[config.mk]
export PLATFORM = ihp-sg13g2
export DESIGN_NAME = counter_host
export DESIGN_NICKNAME = d
export VERILOG_FILES = /design/src/rtl/counter_host.sv
export SDC_FILE = /design/constraint.sdc
export NUM_CORES = 1
export LEC_CHECK = 0
export BUFFER_PORTS_ARGS = -buffer_cell sg13g2_buf_2
export CAP_MARGIN = 20
export CORE_MARGIN = 35
export CORE_UTILIZATION = 54
export DETAILED_ROUTE_END_ITERATION = 6
export PLACE_DENSITY = 0.78
export SLEW_MARGIN = 15
export SYNTH_ARGS = -nofsm -noshare
export SYNTH_HDL_FRONTEND = slang
export SYNTH_SLANG_ARGS = --single-unit
[constraint.sdc]
create_clock -name clk -period 1.6 [get_ports clk]
set_clock_uncertainty 0.15 [all_clocks]
set_input_delay 0.32 -clock clk [delete_from_list [all_inputs] [get_ports clk]]
set_output_delay 0.32 -clock clk [all_outputs]
set_load 0.02 [all_outputs]
[src/rtl/counter_host.sv]
// counter_host: host-side sequencer for the programmable up/down counter.
// Optionally loads a start value over the shared bus, issues a number of
// count pulses, reads the counter back and compares it with a shadow copy.
// Optional feature macro: CNT_HOST_ERRCNT_EN enables the saturating
// mismatch counter on err_count; otherwise err_count is tied to zero.
module counter_host #(
    parameter int WIDTH    = 8,
    parameter int PULSE_HI = 2,
    parameter int PULSE_LO = 2,
    parameter int SETTLE   = 2
) (
    input  logic             clk,
    input  logic             rst,
    input  logic             cmd_valid,
    output logic             cmd_ready,
    input  logic             cmd_do_load,
    input  logic [WIDTH-1:0] cmd_load_val,
    input  logic [WIDTH-1:0] cmd_pulses,
    input  logic             cmd_up_down,
    output logic             cnt_enable,
    output logic             cnt_clk_in,
    output logic             cnt_load,
    output logic             cnt_up_down,
    output logic [WIDTH-1:0] bus_out,
    output logic             bus_oe,
    input  logic [WIDTH-1:0] bus_in,
    output logic             rsp_valid,
    output logic [WIDTH-1:0] rsp_count,
    output logic [WIDTH-1:0] rsp_expected,
    output logic             rsp_match,
    output logic [7:0]       err_count
);

    typedef enum logic [3:0] {
        IDLE,
        LD_SETUP,
        LD_DRIVE,
        LD_HI,
        LD_LO,
        LD_RELEASE,
        CNT_HI,
        CNT_LO,
        SETTLE_WAIT,
        SAMPLE,
        RESP
    } state_t;

    localparam logic [15:0] HI_LAST     = 16'(PULSE_HI - 1);
    localparam logic [15:0] LO_LAST     = 16'(PULSE_LO - 1);
    localparam logic [15:0] SETTLE_LAST = 16'(SETTLE - 1);

    state_t             state;
    state_t             next_state;
    logic [15:0]        phase_cnt;
    logic [WIDTH-1:0]   load_val;
    logic [WIDTH-1:0]   remaining;
    logic               dir_up;
    logic [WIDTH-1:0]   expected;
    logic               handshake;
    logic               pulse_done;

    assign handshake  = (state == IDLE) && cmd_valid;
    assign pulse_done = (state == CNT_LO) && (phase_cnt == LO_LAST);

    // Next-state decode; multi-cycle phases advance when their cycle counter hits the last cycle.
    always_comb begin
        next_state = state;
        case (state)
            IDLE: begin
                if (cmd_valid) begin
                    if (cmd_do_load)
                        next_state = LD_SETUP;
                    else if (cmd_pulses != '0)
                        next_state = CNT_HI;
                    else
                        next_state = SETTLE_WAIT;
                end
            end
            LD_SETUP:    next_state = LD_DRIVE;
            LD_DRIVE:    next_state = LD_HI;
            LD_HI:       if (phase_cnt == HI_LAST) next_state = LD_LO;
            LD_LO:       if (phase_cnt == LO_LAST) next_state = LD_RELEASE;
            LD_RELEASE:  next_state = (remaining != '0) ? CNT_HI : SETTLE_WAIT;
            CNT_HI:      if (phase_cnt == HI_LAST) next_state = CNT_LO;
            CNT_LO: begin
                if (phase_cnt == LO_LAST)
                    next_state = (remaining == WIDTH'(1)) ? SETTLE_WAIT : CNT_HI;
            end
            SETTLE_WAIT: if (phase_cnt == SETTLE_LAST) next_state = SAMPLE;
            SAMPLE:      next_state = RESP;
            RESP:        next_state = IDLE;
            default:     next_state = IDLE;
        endcase
    end

    // State, command latches, expected shadow and all registered outputs (decoded from the state being entered).
    always_ff @(posedge clk) begin
        if (rst) begin
            state        <= IDLE;
            phase_cnt    <= '0;
            load_val     <= '0;
            remaining    <= '0;
            dir_up       <= 1'b0;
            expected     <= '0;
            cmd_ready    <= 1'b1;
            cnt_enable   <= 1'b0;
            cnt_clk_in   <= 1'b0;
            cnt_load     <= 1'b0;
            cnt_up_down  <= 1'b0;
            bus_out      <= '0;
            bus_oe       <= 1'b0;
            rsp_valid    <= 1'b0;
            rsp_count    <= '0;
            rsp_expected <= '0;
            rsp_match    <= 1'b0;
`ifdef CNT_HOST_ERRCNT_EN
            err_count    <= '0;
`endif
        end else begin
            state     <= next_state;
            phase_cnt <= (next_state != state) ? 16'd0 : phase_cnt + 16'd1;

            if (handshake) begin
                load_val    <= cmd_load_val;
                remaining   <= cmd_pulses;
                dir_up      <= cmd_up_down;
                cnt_up_down <= cmd_up_down;
            end

            if (state == LD_RELEASE)
                expected <= load_val;

            if (pulse_done) begin
                remaining <= remaining - WIDTH'(1);
                expected  <= dir_up ? expected + WIDTH'(1) : expected - WIDTH'(1);
            end

            if (state == SAMPLE) begin
                rsp_count    <= bus_in;
                rsp_expected <= expected;
                rsp_match    <= (bus_in == expected);
`ifdef CNT_HOST_ERRCNT_EN
                if ((bus_in != expected) && (err_count != 8'hFF))
                    err_count <= err_count + 8'd1;
`endif
            end

            cmd_ready  <= (next_state == IDLE);
            cnt_enable <= (next_state != IDLE);
            cnt_load   <= (next_state == LD_SETUP) || (next_state == LD_DRIVE) ||
                          (next_state == LD_HI)    || (next_state == LD_LO)    ||
                          (next_state == LD_RELEASE);
            bus_oe     <= (next_state == LD_DRIVE) || (next_state == LD_HI) ||
                          (next_state == LD_LO);
            bus_out    <= ((next_state == LD_DRIVE) || (next_state == LD_HI) ||
                           (next_state == LD_LO)) ? load_val : '0;
            cnt_clk_in <= (next_state == LD_HI) || (next_state == CNT_HI);
            rsp_valid  <= (next_state == RESP);
        end
    end

`ifndef CNT_HOST_ERRCNT_EN
    assign err_count = 8'd0;
`endif

endmodule

Yosys cells after proc, flatten, opt, wreduce, memory -nomap -nowiden

Cells that the tools add are included.
Widths: inputs -> output; s select.

Flip-flop bits (word level): 76
Input bits: 29
Output and inout port bits: 40

Add/subtract/negate cells: 4
Eq/ne operators: 20
Mux-type cells: 16
Bitwise logic cells: 1
Reduce and logical (&&, ||, !) cells: 18

Operator list:

| cell                  | count |
|---|---|
| $mux 4                | 10 |
| $mux 8                | 5 |
| $pmux 4 s10           | 1 |
| $eq 4x3->1 const B    | 7 |
| $add 16x1->16 const B | 1 |
| $eq 16x1->1 const B   | 1 |
| $eq 4x2->1 const B    | 4 |
| $reduce_bool 8->1     | 2 |
| $sub 8x1->8 const B   | 2 |
| $eq 4x4->1 const B    | 3 |
| $add 8x1->8 const B   | 1 |
| $eq 4x1->1 const B    | 2 |
| $eq 8x1->1 const B    | 1 |
| $eq 8x8->1            | 1 |
| $logic_not 4->1       | 2 |
| $logic_or 1x1->1      | 7 |
| $ne 4x4->1            | 1 |
| $reduce_bool 2->1     | 2 |
| $reduce_bool 4->1     | 1 |
| $reduce_or 2->1       | 2 |
| $logic_and 1x1->1     | 2 |
| $not 1->1             | 1 |

Longest topological paths before layout

Gate-level depths: netlist of run 1.

Depth in word-level cells: 10
Gate-level depth with buffers: 9
Depth with buffers taken out: 6

Least setup slack after synthesis of run 1

No wires, ideal clock.

Path type: input-to-reg
Start point: input cmd_pulses[2]
End point: register bus_out[1]
Setup time: 129 ps
Arrival time: 1,171 ps
Data required time: 1,321 ps
Path slack: 150 ps
Cell stages on the path: 7
Buffers on the path: 1
Path through: nor4_1 nand2_1 a22oi_1 and4_2 buf_8 nand4_1 o21ai_1

Word-level cells in the longest chain between the ends: 10

Ends and longest elaborated chain:

| what                                 | RTL line | source |
|---|---|---|
| start, declared                      | 18       | `input logic [WIDTH-1:0] cmd_pulses,` |
| $reduce_bool 8->1 (*)                | 73       | `else if (cmd_pulses != '0)` |
| $mux 4 (*)                           | 73       |  |
| $mux 4 (*)                           | 71       | `if (cmd_do_load)` |
| $mux 4 (*)                           | 70       | `if (cmd_valid) begin` |
| $pmux 4 s10 (*)                      | 68       | `case (state)` |
| $eq 4x2->1                           | 155      | `bus_out <= ((next_state == LD_DRIVE) \|\| (next_state == LD_HI) \|\|` |
| $logic_or 1x1->1                     | 155      |  |
| $logic_or 1x1->1 (*)                 | 155      |  |
| $not 1->1 (no source line) (*)       | --       |  |
| $reduce_or 2->1 (no source line) (*) | --       |  |
| end signal, assigned                 | 155      |  |
| end, declared                        | 24       | `output logic [WIDTH-1:0] bus_out,` |

Mark *: on every way between the ends. The rest lies on a longest branch, timed or not.
A chain may end at the register's enable or synchronous reset.

Final worst setup path of run 1

Start point: register remaining[2]
End point: register bus_out[6]

Word-level cells in the longest chain between the ends: 9

Ends and longest elaborated chain:

| what                                 | RTL line | source |
|---|---|---|
| start, declared                      | 56       | `logic [WIDTH-1:0] remaining;` |
| start signal, assigned               | 125      | `remaining <= cmd_pulses;` |
| start signal, assigned               | 134      | `remaining <= remaining - WIDTH'(1);` |
| $eq 8x1->1                           | 87       | `next_state = (remaining == WIDTH'(1)) ? SETTLE_WAIT : CNT_HI;` |
| $mux 4                               | 87       |  |
| $mux 4                               | 86       | `if (phase_cnt == LO_LAST)` |
| $pmux 4 s10 (*)                      | 68       |  |
| $eq 4x2->1                           | 155      |  |
| $logic_or 1x1->1                     | 155      |  |
| $logic_or 1x1->1 (*)                 | 155      |  |
| $not 1->1 (no source line) (*)       | --       |  |
| $reduce_or 2->1 (no source line) (*) | --       |  |

Marks and branches as above.

==> flow_summary.toml, run 1 <==
[status]
status = "finished, violations left"
violations = "fanout limit, setup timing"

[sta]
final.min_clock_period_ps = 1650
min_period_over_period_pct = 103
rsz0062_at_grt = "yes"
slew_viol_final = 0
drv_fanout = 1
hold-worst-slack_ps = 15.9
setup_violations = 9
fmax_mhz = 605
setup_ws_ps = -53.2
hold_viol = 0
maxSlewHeadroom_pct = 89.0
tightestPinTransition_ps = 277

[synthesis]
syn_inst = 482
yosys_most_used_dff = "dfrbpq_1"
synth_top_cell_by_area = "dfrbpq_1"
yosysWarnings = 1
synth_area_leaders = "dfrbpq_1 50%, nand2_1 8.0%, a21oi_1 5.9%, nor2_1 4.6%, xor2_1 3.5%"
seq_area_frac_synth_pct = 49.6
syn_area_um2 = 7510
ys_top_cells_by_count = "83 x nand2_1, 76 x dfrbpq_1, 49 x a21oi_1"
ys_types = 36
yosysTopAreaCellShare_pct = 49.6
yosysMostFrequentCell = "nand2_1"
syn_area_per_cell_um2 = 15.6
synth_seq_cells = 76

[floorplan]
num_rows = 30
tapCellCount = 0
die_x_um = 188
die_h_um = 188
die-area_um2 = 35300
ios = 69
core_um2 = 13300
initial_utilization_pct = 56.3

[detailed_routing]
ant_nets = 0
vias = 3831
metal4WireLength_um = 827
dr.pass1.iters = 5
route.detailed.drc = 0
wl_per_cell_um = 23.5
route.metal3.wl_um = 6700
drt-vias-per-instance = 5.64
wl_um = 16000
wl_metal2_um = 8450
drt_iter0_markers = 214

[grt]
grt_pass1_wl_um = 24700
grt_max_degree = 17
grt.total_usage_pct = 5.95
grt_pass1_vias = 3705
antenna_found_initial = 0
overflow = 0

[finish]
area_growth_pct = 25.0
antenna_cells = 0
drive_above_1_share_pct = 15.8
fin_nets = 706
layout.cells.non_filler = 679

[placed_design]
detailed_place_hpwl_um = 12800
place_congestion = 0.521
portBuffers = 60
place_inst = 645

[clock_tree]
htree_levels = 4
cts_buffers = 17
cts_tree = "done"
clock_latency_ps = 330
clk_pin_slew_worst_paths_ps = 30
clock_path_buffers = 2
cts-root-buf = "buf_4"
cts_sinks = 76

[job]
maxCapViolations = 0

[worst_hold_path]
holdPathStages = 3
hp-class = "input port to flip-flop"

[critical_path]
path_class = "flip-flop to flip-flop"
end_kind = "flip-flop"
crit_path_max_fanout = 7
r2r_cells = 7
required_ps = 1650
r2r_setup_slack_ps = -50
worstPathArrival_ps = 1700
start_kind = "flip-flop"

[power_and_ir_drop]
powerDensity_nw_per_um2 = 593
ir_worst_vdd_mv = 14.4
leakage_uw = 0.291
==> power by group <==
group | internal (µW) | switching, µW | total, µW
clock network | 760 | 491 | 1250
logic | 526 | 790 | 1320
registers | 2870 | 131 | 3000
==> layout make-up <==
class	instances	area, µm²
inverter	12	67.1
clock inverter	4	21.8
fill	661	3950
clock buffer	17	392
timing repair buffer	137	1220
multi-input combinational	349	3350
tie	84	610
sequential	76	3720
==> worst max-delay path, stage by stage, from the launching register on <==
cell and delay (ps):
dfrbpq_2 190, nor4_2 160, nand4_1 240, a22oi_1 170, and4_2 260, buf_8 100
nand4_1 120, o21ai_1 130
==> flip-flops by register name, indices dropped and copies added, names as in the netlist <==
name,count
bus_oe,1
bus_out,8
cmd_ready,1
cnt_clk_in,1
cnt_enable,1
cnt_load,1
dir_up,1
expected,8
load_val,8
phase_cnt,16
remaining,8
rsp_count,8
rsp_expected,8
rsp_match,1
rsp_valid,1
state,4
==> through the flow <==
stage / cell area (µm²) / setup TNS, ps / power, µW / utilization (%) / worst slack [ps]
2_1_floorplan: 8100 / 0 / 3900 / - / 150
3_3_place_gp: 8760 / -383 / 4220 / 65.7 / -54.0
3_5_place_dp: 8760 / -946 / 4270 / 65.7 / -144
4_1_cts: 9240 / 0 / 5550 / 69.3 / 11.9
5_1_grt: 9380 / -634 / 5830 / 70.4 / -102
6_report: 9380 / -213 / 5570 / 70.4 / -53.2
==> metal layers <==
layer	share of wire (%)	vias to the layer above	track usage, %
Metal1	-	1999	-
Metal4	5.2	0	0.121
Metal5	0	-	0
Metal2	53	1674	15.1
Metal3	42	158	9.25
==> kinds of logic (layout without fill, tap and decap cells) <==
group	count (synthesis)	after routing	share of synthesized area [%]
AOI/OAI and AO/OA	98	98	12.7
DFF	76	76	49.6
and+or+nand+nor	224	224	26.2
buffers and inverters	55	170	5.95
muxes	3	3	0.725
other	2	84	0.193
xor gates and xnor gates	24	24	4.64
==> path summary, 6_finish.rpt <==
check / from / endpoint
worst max-delay path: remaining[2] / bus_out[6]
worst min-delay path: bus_in[5] / rsp_count[5]
worst max register to register: remaining[2] / bus_out[6]
worst min register to register: rsp_count[5] / rsp_count[5]
==> timing repair <==
| action | CTS | global route |
|---|---|---|
| hold buffers | 4 | 4 |
| gates resized for setup | 1 | 10 |
| endpoints found under the setup margin | 2 | 33 |
| pin swaps | 2 | 14 |
| endpoints found under the hold margin | 6 | 4 |
| setup buffers | 0 | 5 |
==> cells in the final DEF (no fill, tap or decap), types with 4 or more instances in the layout <==
cell type      instances
nand3_1               14
nand2b_1               6
tielo                  8
tiehi                 76
dfrbpq_1              75
a21oi_1               49
dlygate4sd3_1          8
and2_1                16
nor3_1                10
xnor2_1                6
buf_1                 55
a22oi_1               15
buf_8                 17
o21ai_1               26
a221oi_1               4
xor2_1                18
nand4_1               13
inv_1                 15
nor4_1                 4
nand2_1               83
buf_2                 72
nor2_1                47
nor4_2                 8
nor2b_1                9
No activity file was read; power rests on OpenSTA's default activity.
==> inputs of run 2 (changes only) <==
GPL_TIMING_DRIVEN = 0   (was default)
SETUP_SLACK_MARGIN = 0.05   (was default)
==> run 2 against run 1 <==
Die area is the same. Non-clock buffer count grew 44. Worst hold slack gained 5.6 ps. Core utilization grew 6.6 points. Combinational power grew 45%. Global-route usage grew 0.51 points. The run still ends with fanout limit, setup timing unresolved. Final cell count grew 6.5%. Sequential share of layout area shrank 3.2 points. Critical path type unchanged. Clock power is essentially flat.
==> flow_summary.toml, run 2 (synthesized netlist as in run 1, its figures left out) <==
[status]
status = "finished, violations left"
violations = "fanout limit, setup timing"

[clock_tree]
htree_levels = 4
clock_path_buffers = 2
clock_latency_ps = 330
cts_buffers = 17
cts-root-buf = "buf_4"
cts_sinks = 76
clk_pin_slew_worst_paths_ps = 30
cts_tree = "done"

[placed_design]
portBuffers = 59
detailed_place_hpwl_um = 13400
place_congestion = 0.519
place_ws_ps = -530
place_inst = 650
placed_cell_area_um2 = 8830

[critical_path]
path_class = "flip-flop to flip-flop"
critical_path.most_common_cell = "o21ai_1"
worstPathArrival_ps = 1750
start_kind = "flip-flop"
crit_path_max_fanout = 3
required_ps = 1650
path_delay_family = "simple AND/OR/NAND/NOR gates"
crit_chain = "nor4_2 -> nand3_1 -> buf_2 -> o21ai_1 -> and4_2 -> buf_8 -> buf_1 -> nand4_1 -> o21ai_1"
end_kind = "flip-flop"
max_stage_delay_ps = 230
slowest_stage = "and4_2"
cp_num_buf_inv = 3

[finish]
largest_reg_flops = 16
final_common_cell = "nand2_1"
antenna_cells = 0
stdcell_area_um2 = 10300
top_register = "phase_cnt"
layout.cells.non_filler = 723
area_growth_pct = 36.7
fin_nets = 750
drive_above_1_share_pct = 22.5
num-fill-cells = 549
final_cell_mix = "79 x nand2_1, 77 x buf_2, 76 x tiehi"

[grt]
grt_pass1_vias = 3970
overflow = 0
antenna_found_initial = 0
grt_max_degree = 17
grt_pass1_wl_um = 26500
grt.total_usage_pct = 6.46

[floorplan]
ios = 69
initial_utilization_pct = 56.3
die_x_um = 188
tapCellCount = 0
num_rows = 30
die_h_um = 188
die-area_um2 = 35300
core_um2 = 13300

[sta]
drv_fanout = 1
hold_viol = 0
fmax_mhz = 587
slew_viol_final = 0
hold-worst-slack_ps = 21.4
min_period_over_period_pct = 106
maxSlewHeadroom_pct = 88.6
tightestPinTransition_ps = 286
rsz0062_at_grt = "yes"
final.min_clock_period_ps = 1700
setup_violations = 25
setup_ws_ps = -103

[detailed_routing]
wl_metal2_um = 9520
metal4WireLength_um = 1850
route.detailed.drc = 0
ant_nets = 0
wl_per_cell_um = 26.6
wl_um = 19200
route.metal3.wl_um = 7820
drt_iter0_markers = 308
drt-vias-per-instance = 6.01
vias = 4343
dr.pass1.iters = 4

[power_and_ir_drop]
leakage_uw = 0.270
ir_worst_vdd_mv = 18.2
powerDensity_nw_per_um2 = 601
total_power_uw = 6170

[job]
maxCapViolations = 0

[worst_hold_path]
hp-class = "input port to flip-flop"
## run 2: repair_timing
action | 4_1_cts | 5_1_grt
endpoints found under the setup margin | 60 | 57
setup buffers | 22 | 33
hold buffers | 2 | 1
gates cloned | 0 | 0
endpoints found under the hold margin | 2 | 1
pin swaps | 18 | 41
resized for setup | 56 | 42
## run 2: power breakdown
group / internal, µW / switching [µW]
registers: 2870 / 111
clock network: 760 / 517
logic: 886 / 1020
total: 4520 / 1650
## run 2: per-layer routing
layer   share of wire, %  vias to the layer above  GRT usage [%]
Metal1                 -                     2094              -
Metal3                41                      275           10.2
Metal4               9.7                        2              0
Metal5             0.021                        -              0
Metal2                50                     1972           16.3
## run 2: metrics by stage
step                      util, %  TNS (ps)
after global placement       64.8     -1530
final                        77.0     -1210
after global routing         77.0     -3290
after CTS                    73.0      -305
after detailed placement     66.2    -14740
after floorplan                 -         0
## run 2: final cells by class
class | instances | area [µm²] | area share (%)
plain buffers | 39 | 443 | 4.31
tie cells | 84 | 610 | 5.94
flip-flops and latches | 76 | 3740 | 36.5
clock buffers | 17 | 392 | 3.82
inverters | 12 | 67.1 | 0.654
clock inverters | 4 | 21.8 | 0.212
repair buffers | 142 | 1570 | 15.3
multi-input cells | 349 | 3420 | 33.3
## run 2: worst min-delay path, cell delays in order
cell     delay [ps]
buf_2            60
nand2_1          30
a21oi_1          50
## run 2: final timing paths
path / start / end / slack, ps / cells past startpoint
setup reg to reg: phase_cnt[14] / bus_out[1] / -100 / 9
hold reg to reg: rsp_count[2] / rsp_count[2] / 150 / 2
setup / recovery: phase_cnt[14] / bus_out[1] / -100 / 9
hold / removal: cmd_load_val[5] / load_val[5] / 20 / 3
==> inputs of run 3 (changes only) <==
BUFFER_PORTS_ARGS = default   (was -buffer_cell sg13g2_buf_2)
DONT_BUFFER_PORTS = 1   (was default)
PLACE_DENSITY = 0.72   (was 0.78)
RECOVER_POWER = 100   (was default)
==> run 3 against run 2 <==
The flow still finishes with violations (fanout limit, setup timing). Register-to-register slack gained 80 ps. Worst setup slack better by 83 ps. Flip-flop and latch count did not move. Die area stayed put. Wire length is 4.3% lower. Global-route usage rose by 0.13 points.
==> flow_summary.toml, run 3 (synthesized netlist as in run 1, its figures left out) <==
[floorplan]
core_um2 = 13300
die_x_um = 188
tapCellCount = 0
die-area_um2 = 35300
die_h_um = 188
ios = 69
initial_utilization_pct = 56.3
num_rows = 30

[worst_hold_path]
min-delay-start = "cmd_pulses[1]"
worstHoldEndpoint = "remaining[1]"
hp-class = "input port to flip-flop"
holdPathStages = 2

[sta]
tightestPinTransition_ps = 281
maxSlewHeadroom_pct = 88.8
min_period_over_period_pct = 101
hold_viol = 0
setup_violations = 8
slew_viol_final = 0
drv_fanout = 1
fin_tns_setup_ps = -84.4
fmax_mhz = 617
final.min_clock_period_ps = 1620
setup_ws_ps = -20.1
rsz0062_at_grt = "yes"

[detailed_routing]
drt-vias-per-instance = 5.94
route.metal3.wl_um = 7650
wl_metal2_um = 9350
wl_um = 18400
drt_iter0_markers = 208
metal4WireLength_um = 1320
route.detailed.drc = 0
ant_nets = 0
highest_layer = "Metal5"
dr.pass1.iters = 4
wl_per_cell_um = 26.9
vias = 4053

[clock_tree]
clock_latency_ps = 330
cts_buffers = 17
htree_levels = 4
clk_pin_slew_worst_paths_ps = 30
cts_tree = "done"
cts_sinks = 76
cts-root-buf = "buf_4"
clock_path_buffers = 2

[placed_design]
detailed_place_hpwl_um = 13600
place_congestion = 0.513
portBuffers = 0
place_ws_ps = -475

[power_and_ir_drop]
ir_worst_vdd_mv = 14.3
powerDensity_nw_per_um2 = 609
leakage_uw = 0.283

[grt]
antenna_found_initial = 0
grt_pass1_wl_um = 26800
overflow = 0
grt_pass1_vias = 3840
grt.total_usage_pct = 6.58
grt_max_degree = 17

[job]
maxCapViolations = 0

[finish]
drive_above_1_share_pct = 14.7
antenna_cells = 0
largest_reg_flops = 16
top_register = "phase_cnt"
final_cell_mix = "79 x buf_1, 78 x nand2_1, 76 x tiehi"
area_growth_pct = 31.9
fin_nets = 709
final_common_cell = "buf_1"

[critical_path]
critPathLaunch = "state[3]"
reg2reg_from = "state[3]"
worstPathArrival_ps = 1670
r2r_cells = 10
crit_path_max_fanout = 8
path_class = "flip-flop to flip-flop"
r2r_setup_slack_ps = -20
r2r-end = "bus_out[3]"
end_kind = "flip-flop"
required_ps = 1650
start_kind = "flip-flop"

[status]
violations = "fanout limit, setup timing"
status = "finished, violations left"
## run 3: cell count changes in the layout (fill, tap and decap cells not counted), sizes merged
cell,previous run,this run
dlygate4sd3,3,21
buf,195,136
## run 3: repair_timing
action                                 CTS  global route
gates resized for setup                 50            43
pin swaps                               21            37
hold buffers                            20             1
endpoints found under the hold margin   20             1
gates cloned                             0             0
setup endpoints to repair               60            56
setup buffers                           22            31
## run 3: worst max path at each step
stage,end,slack [ps],depth (start not counted)
2_1_floorplan,bus_out[1],150,7
3_3_place_gp,bus_out[5],-100,7
3_5_place_dp,expected[2],-470,12
4_1_cts,bus_out[3],-4,9
5_1_grt,bus_out[5],-140,9
6_report,bus_out[3],-20,10
## run 3: final cells by class
type                       instances  area [µm²]
sequential                        76        3740
fill                             580        3430
multi-input combinational        349        3430
timing repair buffer             100        1230
tie                               84         610
buffer                            40         412
clock buffer                      17         392
inverter                          12        68.9
clock inverter                     4        21.8
## run 3: worst max-delay path, stage by stage, from the launching register on
cell and delay, ps:
dfrbpq_1 200, buf_2 100, buf_2 130, nor2b_2 60, buf_1 100, a22oi_1 120
and4_2 240, buf_8 90, buf_16 70, nand4_1 100, o21ai_1 120
## run 3: power by group
group / total (µW) / switching, µW / internal [µW]
Sequential: 3030 / 157 / 2870
Clock: 1270 / 513 / 761
Combinational: 1730 / 904 / 830
## run 3: routing by layer
metal	vias to the layer above	GRT usage, %
Metal5	-	0
Metal4	8	0.145
Metal3	225	10.2
Metal2	1811	16.6
Metal1	2009	-
## run 3: stage by stage
step | cells | util (%) | instance area, µm² | hold WS [ps] | total power (µW)
detailed placement | 591 | 62.2 | 8300 | 174 | 4250
floorplan | 564 | - | 8100 | 133 | 3900
global route | 682 | 74.3 | 9900 | 0.800 | 6270
global placement | 564 | 60.8 | 8100 | 160 | 4140
finish | 682 | 74.3 | 9900 | 14.9 | 6030
CTS | 653 | 70.7 | 9420 | 0.848 | 5800
